## config.mk

```make
export PLATFORM = asap7
export DESIGN_NAME = bus_dev_port
export DESIGN_NICKNAME = d
export VERILOG_FILES = /design/src/rtl/bus_dev_port.sv
export SDC_FILE = /design/constraint.sdc
export NUM_CORES = 1
export LEC_CHECK = 0
export ABC_AREA = 1
export BUFFER_PORTS_ARGS = -buffer_cell BUFx2_ASAP7_75t_R
export CORE_MARGIN = 2
export CORE_UTILIZATION = 50
export CORNER = BC
export DETAILED_ROUTE_END_ITERATION = 8
export PLACE_DENSITY_LB_ADDON = 0.15
export SLEW_MARGIN = 5
export SYNTH_ARGS = -nofsm -noshare
export SYNTH_HDL_FRONTEND = slang
export SYNTH_SLANG_ARGS = --single-unit
```

## constraint.sdc

```tcl
# times in ps, capacitances in fF
create_clock -name clk -period 696 [get_ports clk]
set_clock_uncertainty 15 [all_clocks]
set_input_delay 34.8 -clock clk [delete_from_list [all_inputs] [get_ports clk]]
set_output_delay 34.8 -clock clk [all_outputs]
set_load 2 [all_outputs]
```

## src/rtl/bus_dev_port.sv

```systemverilog
// Purpose: per-slot bus endpoint; host TX FIFO toward the bus and a destination-filtered RX FIFO back to the host.
// Latency: a host write raises pndng one cycle later, and an accepted push raises rx_vld one cycle later; both heads are fall-through.
// Backpressure: a full FIFO drops new writes and sets a sticky overflow flag, unless that FIFO is read in the same cycle.

// Generic circular FIFO: fall-through head, registered count, drop pulse on a rejected write.
module bus_dev_fifo #(
  parameter int W     = 16,
  parameter int DEPTH = 8
) (
  input  logic                     clk,
  input  logic                     reset,
  input  logic                     wr,
  input  logic [W-1:0]             wdat,
  input  logic                     rd,
  output logic [W-1:0]             rdat,
  output logic [$clog2(DEPTH):0]   cnt,
  output logic                     full,
  output logic                     nempty,
  output logic                     drop
);
  localparam int AW = $clog2(DEPTH);
  localparam int CW = AW + 1;

  logic [W-1:0]  mem [DEPTH];
  logic [AW-1:0] wr_ptr;
  logic [AW-1:0] rd_ptr;
  logic          wr_ok;
  logic          rd_ok;

  assign nempty = (cnt != '0);
  assign full   = (cnt == CW'(DEPTH));
  // A read on an empty FIFO is ignored. A write into a full FIFO is still
  // accepted when a read frees a slot in the same cycle.
  assign rd_ok  = rd && nempty;
  assign wr_ok  = wr && (!full || rd_ok);
  assign drop   = wr && !wr_ok;
  assign rdat   = nempty ? mem[rd_ptr] : '0;

  // Storage array; contents need no reset because the head is gated by nempty.
  always_ff @(posedge clk) begin
    if (!reset && wr_ok) mem[wr_ptr] <= wdat;
  end

  // Pointers wrap naturally (power-of-two depth); the count tracks the net change.
  always_ff @(posedge clk) begin
    if (reset) begin
      wr_ptr <= '0;
      rd_ptr <= '0;
      cnt    <= '0;
    end else begin
      if (wr_ok) wr_ptr <= wr_ptr + 1'b1;
      if (rd_ok) rd_ptr <= rd_ptr + 1'b1;
      case ({wr_ok, rd_ok})
        2'b10:   cnt <= cnt + 1'b1;
        2'b01:   cnt <= cnt - 1'b1;
        default: cnt <= cnt;
      endcase
    end
  end
endmodule

// Device endpoint: one instance per bus slot.
module bus_dev_port #(
  parameter int         pckg_sz   = 16,
  parameter int         depth     = 8,
  parameter logic [7:0] dev_id    = 8'd0,
  parameter logic [7:0] broadcast = {8{1'b1}}
) (
  input  logic                     clk,
  input  logic                     reset,
  input  logic                     wr_en,
  input  logic [pckg_sz-1:0]       wr_data,
  output logic                     tx_full,
  output logic [$clog2(depth):0]   tx_cnt,
  output logic                     tx_ovf,
  output logic                     pndng,
  output logic [pckg_sz-1:0]       D_pop,
  input  logic                     pop,
  input  logic                     push,
  input  logic [pckg_sz-1:0]       D_push,
  input  logic                     rd_en,
  output logic [pckg_sz-1:0]       rd_data,
  output logic                     rx_vld,
  output logic [$clog2(depth):0]   rx_cnt,
  output logic                     rx_ovf,
  output logic [7:0]               misroute_cnt
);
  logic       tx_drop;
  logic       rx_drop;
  logic       rx_full;
  logic [7:0] dest;
  logic       accept;

  assign dest   = D_push[pckg_sz-1 -: 8];
  assign accept = (dest == dev_id) || (dest == broadcast);

  bus_dev_fifo #(.W(pckg_sz), .DEPTH(depth)) u_tx (
    .clk    (clk),
    .reset  (reset),
    .wr     (wr_en),
    .wdat   (wr_data),
    .rd     (pop),
    .rdat   (D_pop),
    .cnt    (tx_cnt),
    .full   (tx_full),
    .nempty (pndng),
    .drop   (tx_drop)
  );

  bus_dev_fifo #(.W(pckg_sz), .DEPTH(depth)) u_rx (
    .clk    (clk),
    .reset  (reset),
    .wr     (push && accept),
    .wdat   (D_push),
    .rd     (rd_en),
    .rdat   (rd_data),
    .cnt    (rx_cnt),
    .full   (rx_full),
    .nempty (rx_vld),
    .drop   (rx_drop)
  );

  // Sticky overflow flags; cleared only by reset.
  always_ff @(posedge clk) begin
    if (reset) begin
      tx_ovf <= 1'b0;
      rx_ovf <= 1'b0;
    end else begin
      if (tx_drop) tx_ovf <= 1'b1;
      if (rx_drop) rx_ovf <= 1'b1;
    end
  end

  // Count deliveries addressed to someone else, saturating at 255.
  always_ff @(posedge clk) begin
    if (reset) begin
      misroute_cnt <= 8'd0;
    end else if (push && !accept && (misroute_cnt != 8'hFF)) begin
      misroute_cnt <= misroute_cnt + 8'd1;
    end
  end
endmodule

```

== Yosys cells after proc, flatten, opt, wreduce, memory -nomap -nowiden ==
Memory sizes are Yosys's and may differ from the RTL's. A register that Yosys moved wholly into a read port is not among the register bits.
Cells that the tools add are included.

* Input port bits: 38
* Memories kept: 2
* RAM bits: 256
* Word-level logic and storage cells: 65
* Flip-flop bits (word level): 30
* Output and inout bits: 53

{| class="wikitable"
|+ Memories
! memory !! depth !! bits a word !! rd ports !! clocked after memory_dff !! wr ports !! line !! RTL
|-
| u_rx.mem || 8 || 16 || 1 || 1 || 1 || 24 || <nowiki>logic [W-1:0] mem [DEPTH];</nowiki>
|-
| u_tx.mem || 8 || 16 || 1 || 1 || 1 || 24 ||
|}

* Equal/unequal tests: 8
* Reduce and logical (&&, ||, !) cells: 25
* $add $sub $neg: 9
* Muxes and demuxes: 12

{| class="wikitable"
|+ Operator list
! kind !! number
|-
| two-way mux 16 bit || 2
|-
| case mux 4 bit (2 select lines) || 2
|-
| adder 3 x 1 -> 3 bit (second input constant) || 4
|-
| two-way mux 3 bit || 4
|-
| logical AND 1 bit || 11
|-
| adder 4 x 1 -> 4 bit (second input constant) || 2
|-
| adder 8 x 1 -> 8 bit (second input constant) || 1
|-
| equality test 4 bit (second input constant) || 2
|-
| equality test 8 bit (second input constant) || 1
|-
| logical NOT 8 bit || 1
|-
| != test 8 bit (second input constant) || 1
|-
| nonzero test 4 bit || 2
|-
| subtractor 4 x 1 -> 4 bit (second input constant) || 2
|-
| logical NOT 1 bit || 6
|-
| equality test 2 x 1 -> 1 bit (second input constant) || 2
|-
| equality test 2 bit (second input constant) || 2
|-
| two-way mux 1 bit || 4
|-
| nonzero test 2 bit || 2
|-
| logical OR 1 bit || 3
|}

== Longest topological paths before layout ==
Gate-level depths: netlist of run 1.

* Depth after elaboration: 7
* Depth in mapped cells: 12
* Gate-level depth less buffers: 11

== Cells and area by module ==
From an unflattened synthesis of run 1, not the netlist that was laid out.

* Cells, all modules: 1,667
* Area total of the unflattened synthesis: 221.033 µm²

{| class="wikitable"
|+ Modules (own cells, without submodules)
! module !! times used !! cells each !! area each (µm²) !! sequential area each (µm²)
|-
| bus_dev_fifo at u_rx || 1 || 793 || 104.961 || 41.116
|-
| bus_dev_fifo at u_tx || 1 || 791 || 104.743 || 41.116
|-
| bus_dev_port || 1 || 83 || 11.329 || 2.916
|}

== Worst setup path before layout of run 1 ==
OpenSTA, ideal clock, no wires.

* Path kind: register to register
* From: register u_tx.cnt[3]
* To: register u_tx.cnt[3]
* Stages on the path, launching flop included: 11
* Period minus slack after synthesis: 273.5 ps
* Arrival: 243.1 ps
* Library setup time: 15.4 ps
* Path slack: 422.5 ps
* Data required time: 665.6 ps
* Buffers on the path: 1
* Cell sequence: DFFHQNx1 > AND4x1 > BUFx2 > NOR2x1 > AND2x2 > FAx1 > FAx1 > OA21x2 > OAI21x1 > NAND2x1 > NOR2x1

* Longest elaborated chain between the ends: 6
* Elaborated cells on any way between the ends: 12
* Classes of those cells: 2 x add/sub; 3 x eq/ne; 1 x mux; 6 x reduce/logical

{| class="wikitable"
|+ RTL lines
! what !! line !! RTL
|-
| start: declaration || 16 || <nowiki>output logic [$clog2(DEPTH):0] cnt,</nowiki>
|-
| start signal: assignment || 54 || <nowiki>2'b10: cnt <= cnt + 1'b1;</nowiki>
|-
| start signal: assignment || 55 || <nowiki>2'b01: cnt <= cnt - 1'b1;</nowiki>
|-
| start signal: assignment || 56 || <nowiki>default: cnt <= cnt;</nowiki>
|-
| equality test 4 bit / nonzero test 4 bit (equally long branches) || 31, 30 ||
|-
| logical NOT 1 bit / logical AND 1 bit (equally long branches) || 35, 34 ||
|-
| logical OR 1 bit || 35 || <nowiki>assign wr_ok = wr && (!full || rd_ok);</nowiki>
|-
| logical AND 1 bit || 35 ||
|-
| equality test 2 x 1 -> 1 bit / equality test 2 bit (equally long branches) || 53 || <nowiki>case ({wr_ok, rd_ok})</nowiki>
|-
| case mux 4 bit (2 select lines) / nonzero test 2 bit (equally long branches) || -- ||
|}

Several ways; a longest one is shown, not always the timed one.
A chain may end at the register's enable or synchronous reset.

==> impl_metrics.tcl, run 1 <==
set metrics [dict create \
    synth_top_cell_by_area "DFFHQNx1" \
    fp.dieH_um 24.7 \
    utilization_pct 55.7 \
    core_area_um2 417 \
    tritoncts "done" \
    worstHoldPathType "in -> reg" \
    ys_seq_elements 292 \
    cp.arrival_ps 464 \
    setup_slack_ps 182 \
    synth_compound_area_share_pct 31.2 \
    status "finished, final reports clean" \
    fin_setup_tns_ps 0 \
    place_ws_ps 261 \
    wl_per_cell_um 2.44 \
    post-route-period-util_pct 73.8 \
    fin_nets 1910 \
    hold_viol 0 \
    crit_type "reg -> out" \
    required_ps 646 \
    final_common_cell "AO21x1" \
    yosysSeqAreaShare_pct 39.9 \
    first_global_vias 14000 \
    max_freq_mhz 1950 \
    cap_violations 0 \
    swShare_pct 33.5 \
    instances_no_fill 2038 \
    tightest_slew_ps 275 \
    synth_comb_area_leader "compound AO/OA/AOI/OAI gates" \
    clockPowerShare_pct 23.8 \
    synth_fp_nets 1768 \
    power_frac_seq_pct 39.2 \
    cp-end-kind "output port" \
    rsz0062_at_grt "no" \
    die_w_um 24.7 \
    cts_made_buffers 35 \
    path_max_fanout 65 \
    vdd_ir_drop_max_mv 3.48 \
    cts_sinks 292 \
    drtIter0Drc 357 \
    routed_wl_mm 4.98 \
    synthCells 1727 \
    synthAdderAreaFrac_pct 0.287 \
    gp_congestion 0.561 \
    grt_pass1_wl_mm 7.68 \
    finalSetupViolCount 0 \
    htreeDepth 2 \
    pin_count 91 \
    yosys-top-cells-area "DFFHQNx1, AO21x1, NOR2x1, NAND2x1, AOI21x1" \
    hpwl_mm 2.98 \
    drive_gt1_share_pct 18.5 \
    vias 15700 \
    combinationalPowerShare_pct 37.0 \
    grt_usage_pct 9.58 \
    num_rows 75 \
    syn_area_um2 213 \
    p_leak_uw 0.144 \
    io_buffers 90 \
    worstSkewPairLatency_ps 73 \
    synth_xor_area_share_pct 0.601 \
    yosysTopAreaCellShare_pct 39.9 \
    vias_per_cell 7.68 \
    grt_max_degree 70 \
    synth-simple-area-share_pct 19.6 \
    drv_slew 0 \
    min_period_ps 514 \
    grt.overflow.total 0 \
    firstDrtPassIters 4 \
    switchingPower_uw 740 \
    clk_pin_slew_ps 12 \
    drtAntennaViolNets 0 \
    internal_power_uw 1470 \
    powerDensity_mw_per_mm2 9520 \
    start_util_pct 51.2 \
    post-place-cells 1841 \
    startpoint_type "flip-flop" \
    avgSynthCellArea_um2 0.124 \
    diodes 0 \
    final_cell_mix "AO21x1, DFFHQNx1, BUFx2" \
    postCtsSetupBuffers 0 \
    synthToLayoutAreaGrowth_pct 8.73 \
    dieArea_um2 608 \
    clockBufferDepth 3 \
    slew-limit-headroom_pct 14.0 \
    hold_slack_ps 4.39 \
    yosysUniqueCellTypes 30 \
    yosys_warnings 1 \
    ctsRootBufferMaster "BUFx4" \
    route.detailed.drc 0 \
]
[per-stage QoR]
step	area, um2	power [uW]
5_1_grt	232	2280
3_3_place_gp	213	1680
6_report	232	2210
3_5_place_dp	213	1690
2_1_floorplan	213	1510
4_1_cts	232	2210
[critical path: stages (launching register included)]
cell and delay (ps):
DFFHQNx1 36, BUFx3 42, INVx1 136, BUFx3 55, AO21x1 21, AO21x1 16
AO21x1 18, AOI21x1 10, BUFx2 22
[power groups by stage]
stage               sequential [uW]  clock [uW]  combinational, uW
finish                          866         524                817
global route                    872         548                858
CTS                             866         526                821
detailed placement              886           0                801
global placement                886           0                798
floorplan                       869           0                640
[synth_stat cells]
cell	number
BUFx12f	1
OAI21x1	85
NAND3x1	9
DFFHQNx1	292
INVx2	2
AND4x2	1
AND3x1	29
BUFx6f	16
BUFx5	1
BUFx3	7
AOI21x1	98
AO32x1	16
INVx4	2
BUFx2	101
NAND2x2	11
OR3x1	38
NOR2x2	3
NOR3x1	1
OR4x1	27
AO21x1	478
NOR2x1	181
AND2x2	13
AND4x1	1
INVx1	140
AO21x2	1
NAND2x1	141
OA21x2	13
FAx1	3
BUFx4f	8
XOR2x2	8
[final cells by class]
type	instances	area, um2
repair buffers	239	17.5
well taps	150	4.37
fillers	2302	185
inverters	144	6.42
clock inverters	2	0.146
multi-input cells	1157	110
clock buffers	54	8.16
flip-flops and latches	292	85.1
[metal layers]
metal / track usage (%) / vias up / share of wire (%) / routed length (um)
M4: 3.06 / 106 / 12 / 607
M6: 0 / 0 / 0 / 0
M2: 24.8 / 8569 / 42 / 2090
M5: 1.57 / 0 / 2.1 / 107
M1: - / 6056 / - / -
M3: 17.5 / 931 / 44 / 2170
M7: 0 / - / 0 / 0
[worst paths after layout]
kind	start	to	slack (ps)	depth (start not counted)
setup / recovery	flip-flop	D_pop[12]	182	8
setup reg to reg	u_rx.cnt[0]	u_rx.mem[1][12]	266	8
hold reg to reg	u_rx.mem[3][9]	u_rx.mem[3][9]	20	1
hold / removal	D_push[10]	u_rx.mem[4][10]	4	6
[kinds of logic after synthesis]
kind of cell / Yosys count
xor+xnor: 8
buf+inv: 278
compound gates: 691
flops: 292
simple gates: 455
fa+ha+maj: 3
[timing repair]
action / CTS / global route
resized for setup: 0 / 0
hold endpoints to repair: 238 / 4
endpoints found under the setup margin: 0 / 0
hold buffers: 137 / 4
[flip-flops by register name, indices dropped and copies added, names as in the netlist, named ones only]
signal,cells
u_rx.mem,128
u_tx.mem,128
misroute_cnt,8
u_rx.cnt,4
u_tx.cnt,4
u_rx.rd_ptr,3
u_rx.wr_ptr,3
u_tx.rd_ptr,3
u_tx.wr_ptr,3
rx_ovf,1
tx_ovf,1
(Power assumes the default switching activity.)
==> run 2, diff against run 1 <==
- clock period: 696 -> 475 ps (I/O delays scaled with it)
==> impl_metrics.tcl, run 2 (synthesis results as in run 1) <==
set metrics [dict create \
    cts_hold_buf 190 \
    start_util_pct 51.2 \
    cts_made_buffers 37 \
    cts_resized 0 \
    cp.arrival_ps 358 \
    vias_per_cell 7.59 \
    reg2reg_slack_ps 105 \
    clk_pin_slew_ps 12 \
    num_rows 75 \
    hpwl_mm 3.01 \
    fin_nets 1974 \
    crit_type "reg -> out" \
    wl_per_cell_um 2.40 \
    internal_power_uw 2170 \
    required_ps 436 \
    tightest_slew_ps 199 \
    min_period_ps 397 \
    post-route-period-util_pct 83.5 \
    post_dp_cell_area_um2 214 \
    worstHoldPathType "in -> reg" \
    fin_setup_tns_ps 0 \
    slew-limit-headroom_pct 37.9 \
    vdd_ir_drop_max_mv 4.62 \
    first_global_vias 14300 \
    pin_count 91 \
    grt.overflow.total 0 \
    finalSetupViolCount 0 \
    routed_wl_mm 5.07 \
    die_w_um 24.7 \
    worstReg2RegEnd "u_rx.mem[4][9]" \
    gp_congestion 0.553 \
    reg_top3 "u_rx.mem x128, u_tx.mem x128, misroute_cnt x8" \
    utilization_pct 57.0 \
    firstDrtPassIters 3 \
    drtAntennaViolNets 0 \
    drv_slew 0 \
    max_freq_mhz 2520 \
    final_cell_mix "AO21x1, BUFx2, DFFHQNx1" \
    fp.dieH_um 24.7 \
    clockBufferDepth 3 \
    path_max_fanout 33 \
    powerDensity_mw_per_mm2 13800 \
    hold_viol 0 \
    rr_startpoint "u_rx.cnt[2]" \
    synthToLayoutAreaGrowth_pct 11.2 \
    core_area_um2 417 \
    status "finished, final reports clean" \
    cts_sinks 292 \
    p_leak_uw 0.148 \
    crit_end "D_pop[13]" \
    drive_gt1_share_pct 21.4 \
    diodes 0 \
    grt_usage_pct 9.73 \
    ctsRootBufferMaster "BUFx4" \
    startpoint_type "flip-flop" \
    final_area_um2 237 \
    route.detailed.drc 0 \
    power_frac_seq_pct 38.4 \
    final_common_cell "AO21x1" \
    hold_slack_ps 3.82 \
    tritoncts "done" \
    swShare_pct 33.7 \
    grt_max_degree 66 \
    combinationalPowerShare_pct 37.1 \
    io_buffers 90 \
    worstSkewPairLatency_ps 74 \
    r2r_cells 11 \
    vias 16000 \
    switchingPower_uw 1100 \
    cap_violations 0 \
    htreeDepth 2 \
    postCtsSetupBuffers 0 \
    grt_pass1_wl_mm 7.77 \
    clockPowerShare_pct 24.5 \
    drtIter0Drc 290 \
    dieArea_um2 608 \
    cp-end-kind "output port" \
    rsz0062_at_grt "no" \
]
[run 2: changes by cell type in the layout (fill, tap and decap cells not counted), sizes merged]
cell,previous run,this run
BUF,293,363
INV,146,145
[run 2: power groups by stage]
stage | registers, uW | clock network, uW | logic [uW]
after global routing | 1260 | 837 | 1280
after CTS | 1260 | 807 | 1220
after detailed placement | 1290 | 0 | 1170
final | 1260 | 803 | 1210
after global placement | 1290 | 0 | 1170
after floorplan | 1270 | 0 | 937
[run 2: cell type report]
| type | instances | area (um2) |
|---|---|---|
| Multi-Input combinational cell | 1157 | 110 |
| Inverter | 144 | 6.42 |
| Timing Repair Buffer | 301 | 22.2 |
| Clock inverter | 1 | 0.0729 |
| Fill cell | 2243 | 179 |
| Clock buffer | 62 | 8.89 |
| Sequential cell | 292 | 85.1 |
| Tap cell | 150 | 4.37 |
[run 2: how the worst min path moves through the flow]
stage                                  to            start  slack, ps  depth (start not counted)
after floorplan            u_tx.mem[0][0]       wr_data[0]         11                          2
after global placement    u_rx.mem[3][15]  u_rx.mem[3][15]         19                          1
after detailed placement  u_rx.mem[3][10]  u_rx.mem[3][10]         20                          1
after CTS                 u_tx.mem[4][12]      wr_data[12]       0.04                          7
after global routing       u_tx.mem[6][4]       wr_data[4]       0.04                          7
final                      u_tx.mem[0][4]       wr_data[4]          4                          7
[run 2: per-layer routing]
layer | track usage [%] | up-vias | wire, um | part of all wire, %
M7 | 0 | - | 0 | 0
M6 | 0 | 0 | 0 | 0
M5 | 1.89 | 2 | 105 | 2.1
M4 | 2.72 | 110 | 566 | 11
M3 | 17.8 | 931 | 2280 | 45
M2 | 25.1 | 8760 | 2120 | 42
M1 | - | 6189 | - | -
[run 2: through the flow]
| step | setup slack, ps | total power (uW) | cells |
|---|---|---|---|
| 3_3_place_gp | 138 | 2460 | 1853 |
| 5_1_grt | 65.8 | 3380 | 2107 |
| 4_1_cts | 83.3 | 3280 | 2106 |
| 3_5_place_dp | 135 | 2460 | 1853 |
| 6_report | 78.4 | 3270 | 2107 |
| 2_1_floorplan | 201 | 2210 | 1727 |
[run 2: worst max-delay path, cell delays in order, from the launching register on]
cell and delay [ps]:
DFFHQNx1 36, BUFx3 34, INVx1 95, AO21x1 37, AO21x1 17, AO21x1 17, AOI21x1 11, BUFx2 20
==> run 3, diff against run 2 <==
- ABC_AREA: 1 -> 0
- clock period: 475 -> 400 ps (I/O delays scaled with it)
==> impl_metrics.tcl, run 3 <==
set metrics [dict create \
    status "finished, final reports clean" \
    hpwl_mm 2.58 \
    cp_slowest_cell "DFFHQNx2" \
    drtAntennaViolNets 0 \
    hold_viol 0 \
    path_buf_inv 2 \
    cts_made_buffers 36 \
    slew-limit-headroom_pct 51.0 \
    grt.overflow.total 0 \
    rsz0062_at_grt "no" \
    yosysUniqueCellTypes 33 \
    pin_count 91 \
    crit_type "reg -> out" \
    die_w_um 23.9 \
    worst_path_largest_cell_delay_ps 84 \
    yosys-top-cells-area "DFFHQNx1, AO21x1, OA211x2, NAND2x1, OA21x2" \
    cp-end-kind "output port" \
    clockBufferDepth 3 \
    yosys_warnings 1 \
    finalSetupViolCount 0 \
    wl_m4_um 327 \
    firstDrtPassIters 4 \
    yosysTopAreaCellShare_pct 42.8 \
    cts_resized 0 \
    drtIter0Drc 332 \
    worstHoldPathType "in -> reg" \
    p_leak_uw 0.153 \
    synthCells 1593 \
    drive_gt1_share_pct 34.8 \
    max_freq_mhz 2800 \
    yosysMostFrequentCell "DFFHQNx1" \
    grt_pass1_wl_mm 6.47 \
    fin_nets 1831 \
    final_common_cell "DFFHQNx1" \
    ys_seq_elements 292 \
    hold_slack_ps 4.52 \
    postCtsSetupBuffers 0 \
    cp.arrival_ps 322 \
    yosysSeqAreaShare_pct 42.8 \
    vias_per_cell 7.26 \
    clk_pin_slew_ps 12 \
    wl_m2_mm 1.63 \
    powerDensity_mw_per_mm2 16500 \
    path_max_fanout 39 \
    num_rows 73 \
    first_global_vias 12700 \
    cp_top_family "flip-flops" \
    tritoncts "done" \
    post-route-period-util_pct 89.1 \
    final_cell_mix "DFFHQNx1, BUFx2, INVx1" \
    cap_violations 0 \
    required_ps 365 \
    wl_per_cell_um 2.09 \
    worstSkewPairLatency_ps 72 \
    async_flop_share_pct 0 \
    fin_setup_tns_ps 0 \
    drv_slew 0 \
    reg_top3 "u_rx.mem x128, u_tx.mem x128, misroute_cnt x8" \
    synth_ff_type "DFFHQNx1" \
    synth_fp_nets 1634 \
    gp_congestion 0.553 \
    synth_top_cells_by_count "DFFHQNx1, INVx1, AO21x1, NAND2x1, OA211x2" \
    cp_cell_sequence "BUFx6f -> NAND2x1 -> OA211x2 -> OR3x1 -> AND3x1 -> BUFx2" \
    reg2reg_slack_ps 112 \
    synthToLayoutAreaGrowth_pct 12.4 \
    fp.dieH_um 23.9 \
    htreeDepth 2 \
    min_period_ps 357 \
    tightest_slew_ps 157 \
    io_buffers 90 \
    grt_max_degree 71 \
    core_area_um2 392 \
    dieArea_um2 574 \
    routed_wl_mm 4.10 \
    wl_m3_mm 2.03 \
    diodes 0 \
    cts_hold_buf 165 \
    cts_sinks 292 \
    grt_usage_pct 8.40 \
    syn_area_um2 199 \
    ctsRootBufferMaster "BUFx4" \
    vias 14200 \
    startpoint_type "flip-flop" \
    vdd_ir_drop_max_mv 4.24 \
    avgSynthCellArea_um2 0.125 \
    start_util_pct 50.8 \
    route.detailed.drc 0 \
    synth_top_cell_by_area "DFFHQNx1" \
]
[run 3: final cells by class]
class	instances	area, um2
Clock buffer	60	8.86
Clock inverter	2	0.146
Fill cell	2084	168
Inverter	205	8.97
Multi-Input combinational cell	979	95.7
Sequential cell	292	85.2
Tap cell	146	4.26
Timing Repair Buffer	276	20.6
[run 3: path summary, 6_finish.rpt]
path / end / depth (start not counted) / from
setup / recovery: rd_data[4] / 6 / flip-flop
hold / removal: u_tx.mem[5][15] / 6 / wr_data[15]
setup reg to reg: u_tx.cnt[3] / 9 / u_tx.cnt[2]
hold reg to reg: u_rx.mem[7][13] / 1 / u_rx.mem[7][13]
[run 3: cell families after synthesis]
| family | after synthesis | synth area share (%) |
|---|---|---|
| xor gates and xnor gates | 9 | 0.725 |
| and+or+nand+nor | 457 | 20.5 |
| AOI/OAI and AO/OA | 510 | 26.5 |
| DFF | 292 | 42.8 |
| buffers and inverters | 322 | 9.12 |
| adders and majority gates | 3 | 0.308 |
[run 3: worst register-to-register path, stage by stage (launching register included)]
cell and delay, ps:
DFFHQNx1 55, NAND3x1 37, OA211x2 33, FAx1 20
FAx1 31, NAND2x1 16, OA21x2 20, OA211x2 26
INVx1 6, AND4x1 21
[run 3: per-stage QoR]
step                worst slack (ps)  total power, uW  instance area [um2]  utilization [%]  instances
global placement                 115             2730                  203             51.7       1731
finish                          43.4             3700                  224             57.1       1960
global route                    34.1             3820                  224             57.1       1960
detailed placement               109             2740                  203             51.7       1731
floorplan                        110             2530                  199                -       1593
CTS                             50.7             3710                  224             57.1       1958
[run 3: power by group]
group	switching, uW	total, uW	leakage, uW	internal, uW
Combinational	583	1240	0.103	658
Clock	405	952	0.00752	546
Sequential	148	1510	0.0425	1360
Total	1140	3700	0.153	2560
[run 3: routing by layer]
| metal | GRT usage (%) | share of wire (%) | vias up |
|---|---|---|---|
| M1 | - | - | 5720 |
| M2 | 19.1 | 40 | 7772 |
| M3 | 17.3 | 49 | 613 |
| M4 | 2.47 | 8.0 | 115 |
| M5 | 1.84 | 2.8 | 0 |
| M6 | 0 | 0 | 0 |
| M7 | 0 | 0 | - |
